<file path="config.mk">
export PLATFORM = ihp-sg13g2
export DESIGN_NAME = axi4lite_reg_bridge
export DESIGN_NICKNAME = d
export VERILOG_FILES = /design/src/rtl/axi4lite_reg_bridge.sv
export SDC_FILE = /design/constraint.sdc
export NUM_CORES = 1
export LEC_CHECK = 0
export BUFFER_PORTS_ARGS = -buffer_cell sg13g2_buf_2
export CAP_MARGIN = 20
export CORE_MARGIN = 20
export CORE_UTILIZATION = 50
export CTS_CLUSTER_DIAMETER = 150
export DETAILED_ROUTE_END_ITERATION = 6
export GPL_TIMING_DRIVEN = 0
export PLACE_DENSITY = 0.84
export SKIP_LAST_GASP = 1
export SYNTH_ARGS = -nofsm -noshare
export SYNTH_HDL_FRONTEND = slang
export SYNTH_SLANG_ARGS = --single-unit
</file>
<file path="constraint.sdc">
create_clock -name ACLK -period 1.5 [get_ports ACLK]
set_input_delay 0.15 -clock ACLK [delete_from_list [all_inputs] [get_ports ACLK]]
set_output_delay 0.15 -clock ACLK [all_outputs]
set_load 0.02 [all_outputs]
</file>
<file path="src/rtl/axi4lite_reg_bridge.sv">
// AXI4-Lite slave bridging to a single-outstanding register request/acknowledge bus.
// Latency: AW+W (or AR) handshake to reg_req 1 cycle; reg_ack to BVALID/RVALID 1 cycle.
// Backpressure: one transaction in flight; READYs drop while busy and B/R hold until BREADY/RREADY.
module axi4lite_reg_bridge #(
  parameter int DATA_WIDTH = 32,
  parameter int ADDR_WIDTH = 32,
  parameter int TIMEOUT    = 255
) (
  input  logic                  ACLK,
  input  logic                  ARESETN,
  input  logic [ADDR_WIDTH-1:0] AWADDR,
  input  logic [2:0]            AWPROT,
  input  logic [3:0]            AWCACHE,
  input  logic                  AWVALID,
  output logic                  AWREADY,
  input  logic [DATA_WIDTH-1:0] WDATA,
  input  logic [3:0]            WSTRB,
  input  logic                  WVALID,
  output logic                  WREADY,
  output logic [1:0]            BRESP,
  output logic                  BVALID,
  input  logic                  BREADY,
  input  logic [ADDR_WIDTH-1:0] ARADDR,
  input  logic [2:0]            ARPROT,
  input  logic [3:0]            ARCACHE,
  input  logic                  ARVALID,
  output logic                  ARREADY,
  output logic [DATA_WIDTH-1:0] RDATA,
  output logic [1:0]            RRESP,
  output logic                  RVALID,
  input  logic                  RREADY,
  output logic                  reg_req,
  output logic                  reg_we,
  output logic [ADDR_WIDTH-1:0] reg_addr,
  output logic [DATA_WIDTH-1:0] reg_wdata,
  output logic [3:0]            reg_wstrb,
  input  logic                  reg_ack,
  input  logic                  reg_err,
  input  logic [DATA_WIDTH-1:0] reg_rdata
);

  localparam int CW = $clog2(TIMEOUT + 1);

  typedef enum logic [1:0] {S_IDLE, S_REG_WAIT, S_WRESP, S_RRESP} state_t;

  state_t                state;
  logic                  live;      // low during reset and its first cycle, keeps READYs at 0
  logic                  aw_held;
  logic                  w_held;
  logic                  last_rd;   // last grant was a read
  logic                  is_wr;     // transaction in REG_WAIT is a write
  logic [ADDR_WIDTH-1:0] aw_addr;
  logic [DATA_WIDTH-1:0] w_data;
  logic [3:0]            w_strb;
  logic [CW-1:0]         cnt;

  logic                  idle;
  logic                  aw_hs;
  logic                  w_hs;
  logic                  ar_hs;
  logic                  wr_full;
  logic                  resp_err;
  logic [ADDR_WIDTH-1:0] wr_addr;
  logic [DATA_WIDTH-1:0] wr_data;
  logic [3:0]            wr_strb;
  logic                  unused_ok;

  assign idle    = live && (state == S_IDLE);
  assign AWREADY = idle && !aw_held;
  assign WREADY  = idle && !w_held;
  // A read is refused while any write half is parked, or when a full write competes and reads won last time.
  assign ARREADY = idle && !aw_held && !w_held && !(AWVALID && WVALID && last_rd);

  assign aw_hs   = AWVALID && AWREADY;
  assign w_hs    = WVALID && WREADY;
  assign ar_hs   = ARVALID && ARREADY;
  assign wr_full = (aw_held || aw_hs) && (w_held || w_hs);

  // Bypass the latches when a half arrives in the same cycle the write becomes complete.
  assign wr_addr = aw_held ? aw_addr : AWADDR;
  assign wr_data = w_held ? w_data : WDATA;
  assign wr_strb = w_held ? w_strb : WSTRB;

  // Timeout is an error just like a flagged ack.
  assign resp_err = reg_ack ? reg_err : 1'b1;

  assign unused_ok = ^{AWPROT, AWCACHE, ARPROT, ARCACHE, ARADDR[1:0], wr_addr[1:0]};

  // Main FSM: capture write halves, issue one register request, collect ack or timeout, answer on B or R.
  always_ff @(posedge ACLK or negedge ARESETN) begin
    if (!ARESETN) begin
      state     <= S_IDLE;
      live      <= 1'b0;
      aw_held   <= 1'b0;
      w_held    <= 1'b0;
      last_rd   <= 1'b0;
      is_wr     <= 1'b0;
      aw_addr   <= '0;
      w_data    <= '0;
      w_strb    <= '0;
      cnt       <= '0;
      BRESP     <= 2'b00;
      BVALID    <= 1'b0;
      RDATA     <= '0;
      RRESP     <= 2'b00;
      RVALID    <= 1'b0;
      reg_req   <= 1'b0;
      reg_we    <= 1'b0;
      reg_addr  <= '0;
      reg_wdata <= '0;
      reg_wstrb <= '0;
    end else begin
      live    <= 1'b1;
      reg_req <= 1'b0;
      case (state)
        S_IDLE: begin
          if (aw_hs) begin
            aw_held <= 1'b1;
            aw_addr <= AWADDR;
          end
          if (w_hs) begin
            w_held <= 1'b1;
            w_data <= WDATA;
            w_strb <= WSTRB;
          end
          if (ar_hs) begin
            reg_req  <= 1'b1;
            reg_we   <= 1'b0;
            reg_addr <= {ARADDR[ADDR_WIDTH-1:2], 2'b00};
            last_rd  <= 1'b1;
            is_wr    <= 1'b0;
            cnt      <= '0;
            state    <= S_REG_WAIT;
          end else if (wr_full) begin
            reg_req   <= 1'b1;
            reg_we    <= 1'b1;
            reg_addr  <= {wr_addr[ADDR_WIDTH-1:2], 2'b00};
            reg_wdata <= wr_data;
            reg_wstrb <= wr_strb;
            last_rd   <= 1'b0;
            is_wr     <= 1'b1;
            cnt       <= '0;
            state     <= S_REG_WAIT;
          end
        end
        S_REG_WAIT: begin
          if (reg_ack || (cnt == CW'(TIMEOUT))) begin
            if (is_wr) begin
              BVALID <= 1'b1;
              BRESP  <= resp_err ? 2'b10 : 2'b00;
              state  <= S_WRESP;
            end else begin
              RVALID <= 1'b1;
              RRESP  <= resp_err ? 2'b10 : 2'b00;
              RDATA  <= resp_err ? '0 : reg_rdata;
              state  <= S_RRESP;
            end
          end else begin
            cnt <= cnt + 1'b1;
          end
        end
        S_WRESP: begin
          if (BREADY) begin
            BVALID  <= 1'b0;
            aw_held <= 1'b0;
            w_held  <= 1'b0;
            state   <= S_IDLE;
          end
        end
        default: begin
          if (RREADY) begin
            RVALID <= 1'b0;
            state  <= S_IDLE;
          end
        end
      endcase
    end
  end

endmodule

</file>
==> impl_metrics.yaml, run 1 <==
yosys:
  ys_warn_count: 1
  syn_inst: 765
  ys_seq_area_frac: 0.594
  synth_area_um2: 15200
  ys_types: 31
  syn_area_per_cell_um2: 19.8
  synth-seq-cells: 184
setup_path:
  cp_data_required_time_ps: 1750
  worstSetupStartpointType: "flip-flop"
  cp_max_fo: 8
  end_kind: "flip-flop"
  arrival_ps: 1670
  crit_type: "flip-flop to flip-flop"
timing:
  finalSetupViolCount: 0
  fin_crit_ps: 1420
  fin_ws_ps: 75.4
  max_freq_ghz: 0.702
  final.setup_skew_ps: 8.35
  relSlewSlack: 0.886
  min_period_over_period: 0.950
  worst_slew_pin_slew_ps: 287
  hold_viol_final: 0
  hold_ws_ps: 69.6
  rsz0062_at_grt: "yes"
  slew_viol_final: 0
  drv_fanout: 1
cts:
  clockBufferDepth: 3
  cts_tree: "done"
  numCtsBuffers: 49
  clk_latency_ps: 370
  htreeDepth: 5
  clk_pin_slew_ps: 30
  clock_sinks: 184
  cts-root-buf: "buf_8"
power:
  peakVddDrop_uv: 9190
  leakagePower_nw: 715
  pwr_density_cell_nw_per_um2: 991
detailed_routing:
  metal3_length_mm: 16.4
  avgRoutedWirePerCell_um: 32.6
  drtAntennaViolNets: 0
  drcViolationCount: 0
  drtIter0Drc: 492
  via_count: 8003
  vias_per_cell: 6.24
  routed_wl_mm: 41.8
  first_pass_iters: 4
  wl_metal2_mm: 22.3
  wl_metal4_mm: 3.08
layout:
  diodes: 0
  drive_above_1_share: 0.280
  final_cell_area_um2: 21800
  fill_cells: 1141
  final_util: 0.737
  final_nets: 1431
  area_delta_synth_final_pct: 43.5
placed_design:
  gp_congestion: 0.550
  placed_cell_area_um2: 18000
  post-place-ws_ps: -251
  dp_hpwl_mm: 28.0
  port_buffers: 243
job:
  cap_violations: 0
floorplanning:
  ioPinCount: 266
  die_h_um: 214
  fp.coreArea_um2: 29600
  fp.dieW_um: 214
  die_area_um2: 45900
  start_util: 0.514
  rows: 45
  nWellTaps: 0
global_routing:
  grt_pass1_vias: 8092
  antenna_found_initial: 0
  grtUsageTotal: 0.120
  grt_pass1_wl_mm: 61.9
  grt_overflow: 0
  grt_max_degree: 17
status:
  status: "finished with violations"
  violations: "max-fanout violations"
min_path:
  hold_path.class: "primary input to flip-flop"
-- power by group --
part | internal (W) | total [W] | switching, W
combinational | 0.00287 | 0.00631 | 0.00343
sequential | 0.00971 | 0.0105 | 0.000829
clock | 0.00318 | 0.00474 | 0.00156
-- critical path: stages (launching register included) --
cell and delay, ps:
dfrbpq_1 190, buf_8 80, nand4_1 110, o21ai_1 100, buf_2 140, nand3b_1 110
buf_4 130, buf_8 80, buf_1 150, a22oi_1 150, inv_1 60
-- cell usage in the layout, fill, tap and decap left out, drive strengths merged, types with 2 or more instances in the layout --
cell         instances
and2                 6
nor2b               71
buf                435
nand2               46
inv                 48
nor4                 3
nand2b               2
tielo                4
nand4                4
nor3                 4
or2                  2
xnor2                3
dfrbpq             184
a22oi               33
a21oi              110
nand3                8
nand3b               2
o21ai               41
dlygate4sd3        131
nor2                45
mux2                96
-- synthesized netlist by cell type --
master    number  area share
nand2b_1       2      0.0012
inv_1         39       0.014
and4_1         1     0.00096
nor2b_1       70       0.042
tielo          1     0.00048
nor2_1        43       0.021
nor2b_2        1     0.00084
nand3_1        8      0.0048
or2_1          2      0.0012
tiehi          1     0.00048
nor2_2         2      0.0014
nand4_1        4      0.0029
a22oi_1       33       0.024
buf_2         12      0.0072
and3_1         1     0.00084
dfrbpq_1     184        0.59
a21oi_1      110       0.066
o21ai_1       41       0.025
xnor2_1        3      0.0029
buf_8         10       0.016
buf_4         16       0.015
nor4_1         1     0.00072
nor3_1         4      0.0024
inv_2          1     0.00048
or4_1          1     0.00096
and2_1         6      0.0036
nor4_2         2      0.0029
mux2_1        96        0.11
nand3b_1       2      0.0017
nand2_1       46       0.022
buf_1         22       0.011
-- what timing repair did --
action                                  CTS  global route
endpoints found under the hold margin   131             0
hold buffers                            131             0
pin swaps                                 2             2
gates resized for setup                  12            16
setup buffers                             2             2
endpoints found under the setup margin   84            83
-- per-layer routing --
metal,part of all wire,GRT usage,vias up
Metal1,-,-,3783
Metal5,0.00050,0,-
Metal3,0.39,0.166,369
Metal2,0.53,0.323,3848
Metal4,0.074,0.00816,3
-- state kept, by name, summed over array words and instances, names as in the netlist, 2 cells and up --
register,count
RDATA,32
reg_wdata,32
w_data,32
aw_addr,30
reg_addr,30
cnt,8
reg_wstrb,4
w_strb,4
state,2
-- kinds of logic (layout without fill, tap and decap cells) --
kind of cell	Yosys count	count (layout)	synth area share
simple gates	196	196	0.111
compound gates	184	184	0.114
flops	184	184	0.594
buf+inv	100	614	0.0630
mux	96	96	0.115
xor+xnor	3	3	0.00287
other cells	2	5	0.000956
-- metrics by stage --
stage	TNS, ps	total power, W	instances
after floorplan	0	0.0139	768
after global placement	-197450	0.0159	1011
after detailed placement	-12000	0.0163	1090
after CTS	0	0.0213	1280
after global routing	-150	0.0225	1282
final	0	0.0216	1282
-- area by class of cell --
class                   count  area (um^2)  area share
inverters                  40          220      0.0101
repair buffers            457         5030       0.231
clock buffers              49         1500      0.0690
plain buffers              60          737      0.0338
tie cells                   5         36.3     0.00167
multi-input cells         479         5200       0.239
flip-flops and latches    184         9020       0.414
clock inverters             8         43.5     0.00200
-- final timing paths --
kind	from	end	slack, ps	depth (start not counted)
worst max-delay path	cnt[1]$_DFFE_PN0P_	RDATA[6]$_DFFE_PN0P_	80	10
worst min-delay path	reg_ack	BRESP[1]$_DFFE_PN0P_	70	4
worst max register to register	cnt[1]$_DFFE_PN0P_	RDATA[6]$_DFFE_PN0P_	80	10
worst min register to register	BRESP[1]$_DFFE_PN0P_	BRESP[1]$_DFFE_PN0P_	290	2
max in group asynchronous	ARESETN	reg_wdata[31]$_DFFE_PN0P_	610	5
min in group asynchronous	ARESETN	cnt[2]$_DFFE_PN0P_	180	2
No activity file was read; power rests on OpenSTA's default activity.
==> run 2: changes to the inputs <==
Settings changed: CAP_MARGIN 20 to unset, PLACE_DENSITY 0.84 to 0.82, SLEW_MARGIN set to 20.
==> run 2 against run 1 <==
Against the previous run: the flow still finishes with violations (max-fanout violations); first-iteration DRC count down 25%; wire length down 1.3%; largest cell class unchanged; via count down 3.3%.
==> impl_metrics.yaml, run 2 (synthesis results as in run 1) <==
timing:
  drv_fanout: 1
  tns_ps: 0
  relSlewSlack: 0.884
  min_period_over_period: 0.956
  finalSetupViolCount: 0
  max_freq_ghz: 0.697
  slew_viol_final: 0
  final.setup_skew_ps: 8.08
  hold_viol_final: 0
  hold_ws_ps: 80.3
  fin_ws_ps: 65.8
  fin_crit_ps: 1430
  worst_slew_pin_slew_ps: 291
  rsz0062_at_grt: "no"
layout:
  instances_no_fill: 1280
  drive_above_1_share: 0.279
  final_nets: 1429
  diodes: 0
  area_delta_synth_final_pct: 43.3
  seqCellArea_um2: 9010
  multi_input_area_um2: 5200
  layout_commonest_cell: "buf_2"
  final_cell_mix: "271 x buf_2, 184 x dfrbpq_1, 131 x dlygate4sd3_1"
  fill_cells: 1126
  largestRegisters: "RDATA x32, reg_wdata x32, w_data x32"
setup_path:
  arrival_ps: 1670
  worstPathCellList: "buf_4 > buf_4 > nor2b_1 > nand4_1 > buf_4 > and2_1 > buf_4 > buf_4 > buf_4 > buf_2 > nor2_1 > a21oi_1"
  cp_data_required_time_ps: 1740
  end_kind: "flip-flop"
  cp_max_fo: 8
  cp_slowest_cell: "dfrbpq_1"
  crit_buf_inv: 7
  worstSetupStartpointType: "flip-flop"
  cp_top_family: "buffers and inverters"
  max_stage_delay_ps: 190
  crit_type: "flip-flop to flip-flop"
  crit_path_frequent_cell: "buf_4"
floorplanning:
  rows: 45
  ioPinCount: 266
  fp.coreArea_um2: 29600
  start_util: 0.514
  die_area_um2: 45900
  die_h_um: 214
  fp.dieW_um: 214
  nWellTaps: 0
detailed_routing:
  metal3_length_mm: 16.4
  wl_metal2_mm: 22.3
  vias_per_cell: 6.05
  avgRoutedWirePerCell_um: 32.2
  drtIter0Drc: 367
  routed_wl_mm: 41.3
  wl_metal4_mm: 2.55
  first_pass_iters: 5
  via_count: 7738
  drtAntennaViolNets: 0
  drcViolationCount: 0
global_routing:
  grt_overflow: 0
  grt_pass1_vias: 8212
  grt_max_degree: 17
  antenna_found_initial: 0
  grtUsageTotal: 0.119
  grt_pass1_wl_mm: 61.6
cts:
  clockBufferDepth: 3
  clk_pin_slew_ps: 30
  clk_latency_ps: 370
  htreeDepth: 5
  clock_sinks: 184
  cts-root-buf: "buf_8"
  cts_tree: "done"
  numCtsBuffers: 49
placed_design:
  gp_congestion: 0.558
  dp_hpwl_mm: 28.0
  post-place-ws_ps: -262
  post-place-cells: 1089
  port_buffers: 243
power:
  total_power_w: 0.0216
  pwr_density_cell_nw_per_um2: 991
  peakVddDrop_uv: 30400
  leakagePower_nw: 719
min_path:
  hold_path.class: "primary input to flip-flop"
status:
  violations: "max-fanout violations"
  status: "finished with violations"
job:
  cap_violations: 0
[run 2: worst reg2reg max path, stage delays in order, from the launching register on]
cell      delay (ps)
dfrbpq_1         190
buf_4            100
buf_4            100
nor2b_1           40
nand4_1           50
buf_4            120
and2_1           100
buf_4             90
buf_4            120
buf_4            120
buf_2            130
nor2_1            70
a21oi_1           80
[run 2: layer usage]
layer | track usage | vias up | share of wire
Metal5 | 0.000383 | - | 0.00099
Metal4 | 0.0142 | 4 | 0.062
Metal3 | 0.168 | 284 | 0.40
Metal2 | 0.312 | 3677 | 0.54
Metal1 | - | 3773 | -
[run 2: through the flow]
stage | instance area [um^2] | util
2_1_floorplan | 15200 | -
3_3_place_gp | 17400 | 0.589
3_5_place_dp | 18000 | 0.608
4_1_cts | 21700 | 0.735
5_1_grt | 21800 | 0.736
6_report | 21800 | 0.736
[run 2: cell type report]
class                      count  area share
clock buffer                  49      0.0691
inverter                      40      0.0101
clock inverter                 8     0.00200
multi-input combinational    479       0.239
buffer                        60      0.0339
sequential                   184       0.414
tie                            5     0.00167
timing repair buffer         455       0.230
[run 2: final timing paths]
path                                        endpoint                  from  depth (start not counted)  slack (ps)
setup / recovery           reg_wdata[28]$_DFFE_PN0P_   aw_held$_DFFE_PN0P_                         12          70
hold / removal                  BRESP[1]$_DFFE_PN0P_               reg_ack                          4          80
setup reg to reg           reg_wdata[28]$_DFFE_PN0P_   aw_held$_DFFE_PN0P_                         12          70
hold reg to reg                 BRESP[1]$_DFFE_PN0P_  BRESP[1]$_DFFE_PN0P_                          2         290
max in group asynchronous  reg_wdata[21]$_DFFE_PN0P_               ARESETN                          5         560
min in group asynchronous     w_data[13]$_DFFE_PN0P_               ARESETN                          3         330
[run 2: repair_timing]
item | in CTS | in global routing
gates resized for setup | 11 | 12
endpoints found under the setup margin | 88 | 82
endpoints found under the hold margin | 131 | 0
hold buffers | 131 | 0
cloned | 0 | 0
pin swaps | 2 | 1
setup buffers | 3 | 0
[run 2: power breakdown]
part	internal (W)	total [W]	switching, W
sequential	0.00971	0.0105	0.000832
combinational	0.00285	0.00627	0.00342
clock	0.00318	0.00474	0.00156
total	0.0157	0.0216	0.00582
==> run 3: changes to the inputs <==
Settings changed: PLACE_DENSITY 0.82 to 0.79.
==> run 3 against run 2 <==
Against the previous run: the run still ends with max-fanout violations unresolved; count of clock-buffer cells in the layout stayed put; final cell count increased by 0.16%; critical path depth did not move; clock skew decreased by 2.2 ps; setup slack better by 7.5 ps; combinational power hardly changed; design area is 0.13% higher; worst hold slack about the same; sequential cell count unchanged; maximum frequency increased by 0.52%; global-route usage decreased by 0.19 points; critical path type unchanged; largest cell class unchanged; largest power group unchanged.
==> impl_metrics.yaml, run 3 (synthesis results as in run 1) <==
job:
  cap_violations: 0
detailed_routing:
  wl_metal2_mm: 21.9
  via_count: 7747
  drtAntennaViolNets: 0
  first_pass_iters: 5
  routed_wl_mm: 40.7
  drtIter0Drc: 454
  wl_metal4_mm: 2.09
  vias_per_cell: 6.04
  avgRoutedWirePerCell_um: 31.8
  metal3_length_mm: 16.7
  drcViolationCount: 0
setup_path:
  crit_start: "aw_held$_DFFE_PN0P_"
  r2r-end: "reg_wdata[27]$_DFFE_PN0P_"
  rr_worst_depth: 12
  crit_path_frequent_cell: "buf_4"
  r2r_start: "aw_held$_DFFE_PN0P_"
  worstPathCellList: "buf_4 > buf_4 > nor2b_1 > nand4_1 > buf_4 > and2_1 > buf_4 > buf_4 > buf_4 > buf_4 > nor2_1 > a21oi_1"
  cp_data_required_time_ps: 1730
  worstSetupEndpoint: "reg_wdata[27]$_DFFE_PN0P_"
  max_stage_delay_ps: 180
  cp_max_fo: 8
  cp_slowest_cell: "dfrbpq_1"
  arrival_ps: 1660
  worstSetupStartpointType: "flip-flop"
  end_kind: "flip-flop"
  rrSetupSlack_ps: 70
  crit_type: "flip-flop to flip-flop"
power:
  peakVddDrop_uv: 17200
  pwr_density_cell_nw_per_um2: 988
  leakagePower_nw: 712
floorplanning:
  rows: 45
  fp.dieW_um: 214
  die_h_um: 214
  ioPinCount: 266
  fp.coreArea_um2: 29600
  die_area_um2: 45900
  start_util: 0.514
  nWellTaps: 0
layout:
  final_cell_mix: "267 x buf_2, 184 x dfrbpq_1, 131 x dlygate4sd3_1"
  largestRegisters: "RDATA x32, reg_wdata x32, w_data x32"
  instances_no_fill: 1282
  multi_input_area_um2: 5200
  final_nets: 1431
  fill_cells: 1157
  final_util: 0.737
  seqCellArea_um2: 9010
  area_delta_synth_final_pct: 43.5
  drive_above_1_share: 0.278
  diodes: 0
  layout_commonest_cell: "buf_2"
cts:
  clk_latency_ps: 370
  cts_tree: "done"
  numCtsBuffers: 49
  htreeDepth: 5
  clock_sinks: 184
  clk_pin_slew_ps: 30
  clockBufferDepth: 3
  cts-root-buf: "buf_8"
timing:
  rsz0062_at_grt: "yes"
  finalSetupViolCount: 0
  worst_slew_pin_slew_ps: 296
  min_period_over_period: 0.951
  final.setup_skew_ps: 5.87
  slew_viol_final: 0
  relSlewSlack: 0.882
  max_freq_ghz: 0.701
  fin_crit_ps: 1430
  hold_viol_final: 0
  drv_fanout: 1
global_routing:
  grt_pass1_wl_mm: 60.8
  grt_overflow: 0
  grt_max_degree: 17
  grtUsageTotal: 0.117
  antenna_found_initial: 0
  grt_pass1_vias: 8044
placed_design:
  port_buffers: 243
  dp_hpwl_mm: 27.8
  post-place-cells: 1091
  gp_congestion: 0.555
status:
  violations: "max-fanout violations"
  status: "finished with violations"
min_path:
  hold_path.class: "primary input to flip-flop"
-- run 3: cell count changes in the layout (fill, tap and decap cells not counted), sizes merged --
cell / change
buf: +2
-- run 3: metal layers --
| layer | share of wire | track usage | vias to the layer above |
|---|---|---|---|
| Metal1 | - | - | 3781 |
| Metal3 | 0.41 | 0.167 | 273 |
| Metal2 | 0.54 | 0.309 | 3691 |
| Metal4 | 0.051 | 0.0112 | 2 |
| Metal5 | 0.000098 | 0 | - |
-- run 3: layout make-up --
type / instances / area share
plain buffers: 60 / 0.0338
inverters: 40 / 0.0101
multi-input cells: 479 / 0.239
flip-flops and latches: 184 / 0.414
clock inverters: 8 / 0.00200
clock buffers: 49 / 0.0691
repair buffers: 457 / 0.231
tie cells: 5 / 0.00167
-- run 3: what timing repair did --
action / 4_1_cts / 5_1_grt
setup buffers: 3 / 0
cloned: 0 / 0
hold endpoints to repair: 131 / 0
pin swaps: 2 / 0
hold buffers: 131 / 0
resized for setup: 12 / 13
setup endpoints to repair: 85 / 87
-- run 3: critical path: cells and delay by family, from the launching register on --
kind,cells,cell delay (ps)
and+or+nand+nor,4,250
buffers and inverters,7,770
AOI/OAI and AO/OA,1,90
DFF,1,180
-- run 3: how the worst min path moves through the flow --
stage / startpoint / to / cells after the start
after floorplan: BREADY / state[1]$_DFFE_PN0P_ / 1
after global placement: BRESP[1]$_DFFE_PN0P_ / BRESP[1]$_DFFE_PN0P_ / 2
after detailed placement: BRESP[1]$_DFFE_PN0P_ / BRESP[1]$_DFFE_PN0P_ / 2
after CTS: reg_ack / BRESP[1]$_DFFE_PN0P_ / 4
after global routing: reg_ack / BRESP[1]$_DFFE_PN0P_ / 4
final: reg_ack / BRESP[1]$_DFFE_PN0P_ / 4
-- run 3: through the flow --
step	setup WS [ps]	setup TNS (ps)	power [W]	hold WS, ps	cell area [um^2]
final	73.3	0	0.0215	80.7	21800
after CTS	-16.0	-16.0	0.0213	62.2	21700
after floorplan	422	0	0.0139	231	15200
after global routing	-29.7	-29.7	0.0225	65.7	21800
after global placement	-1190	-202830	0.0159	275	17400
after detailed placement	-278	-11970	0.0163	283	18000
-- run 3: report_power, final --
part / total [W] / internal [W] / switching [W]
logic: 0.00624 / 0.00286 / 0.00338
registers: 0.0105 / 0.00971 / 0.000818
clock network: 0.00474 / 0.00318 / 0.00156
total: 0.0215 / 0.0157 / 0.00576
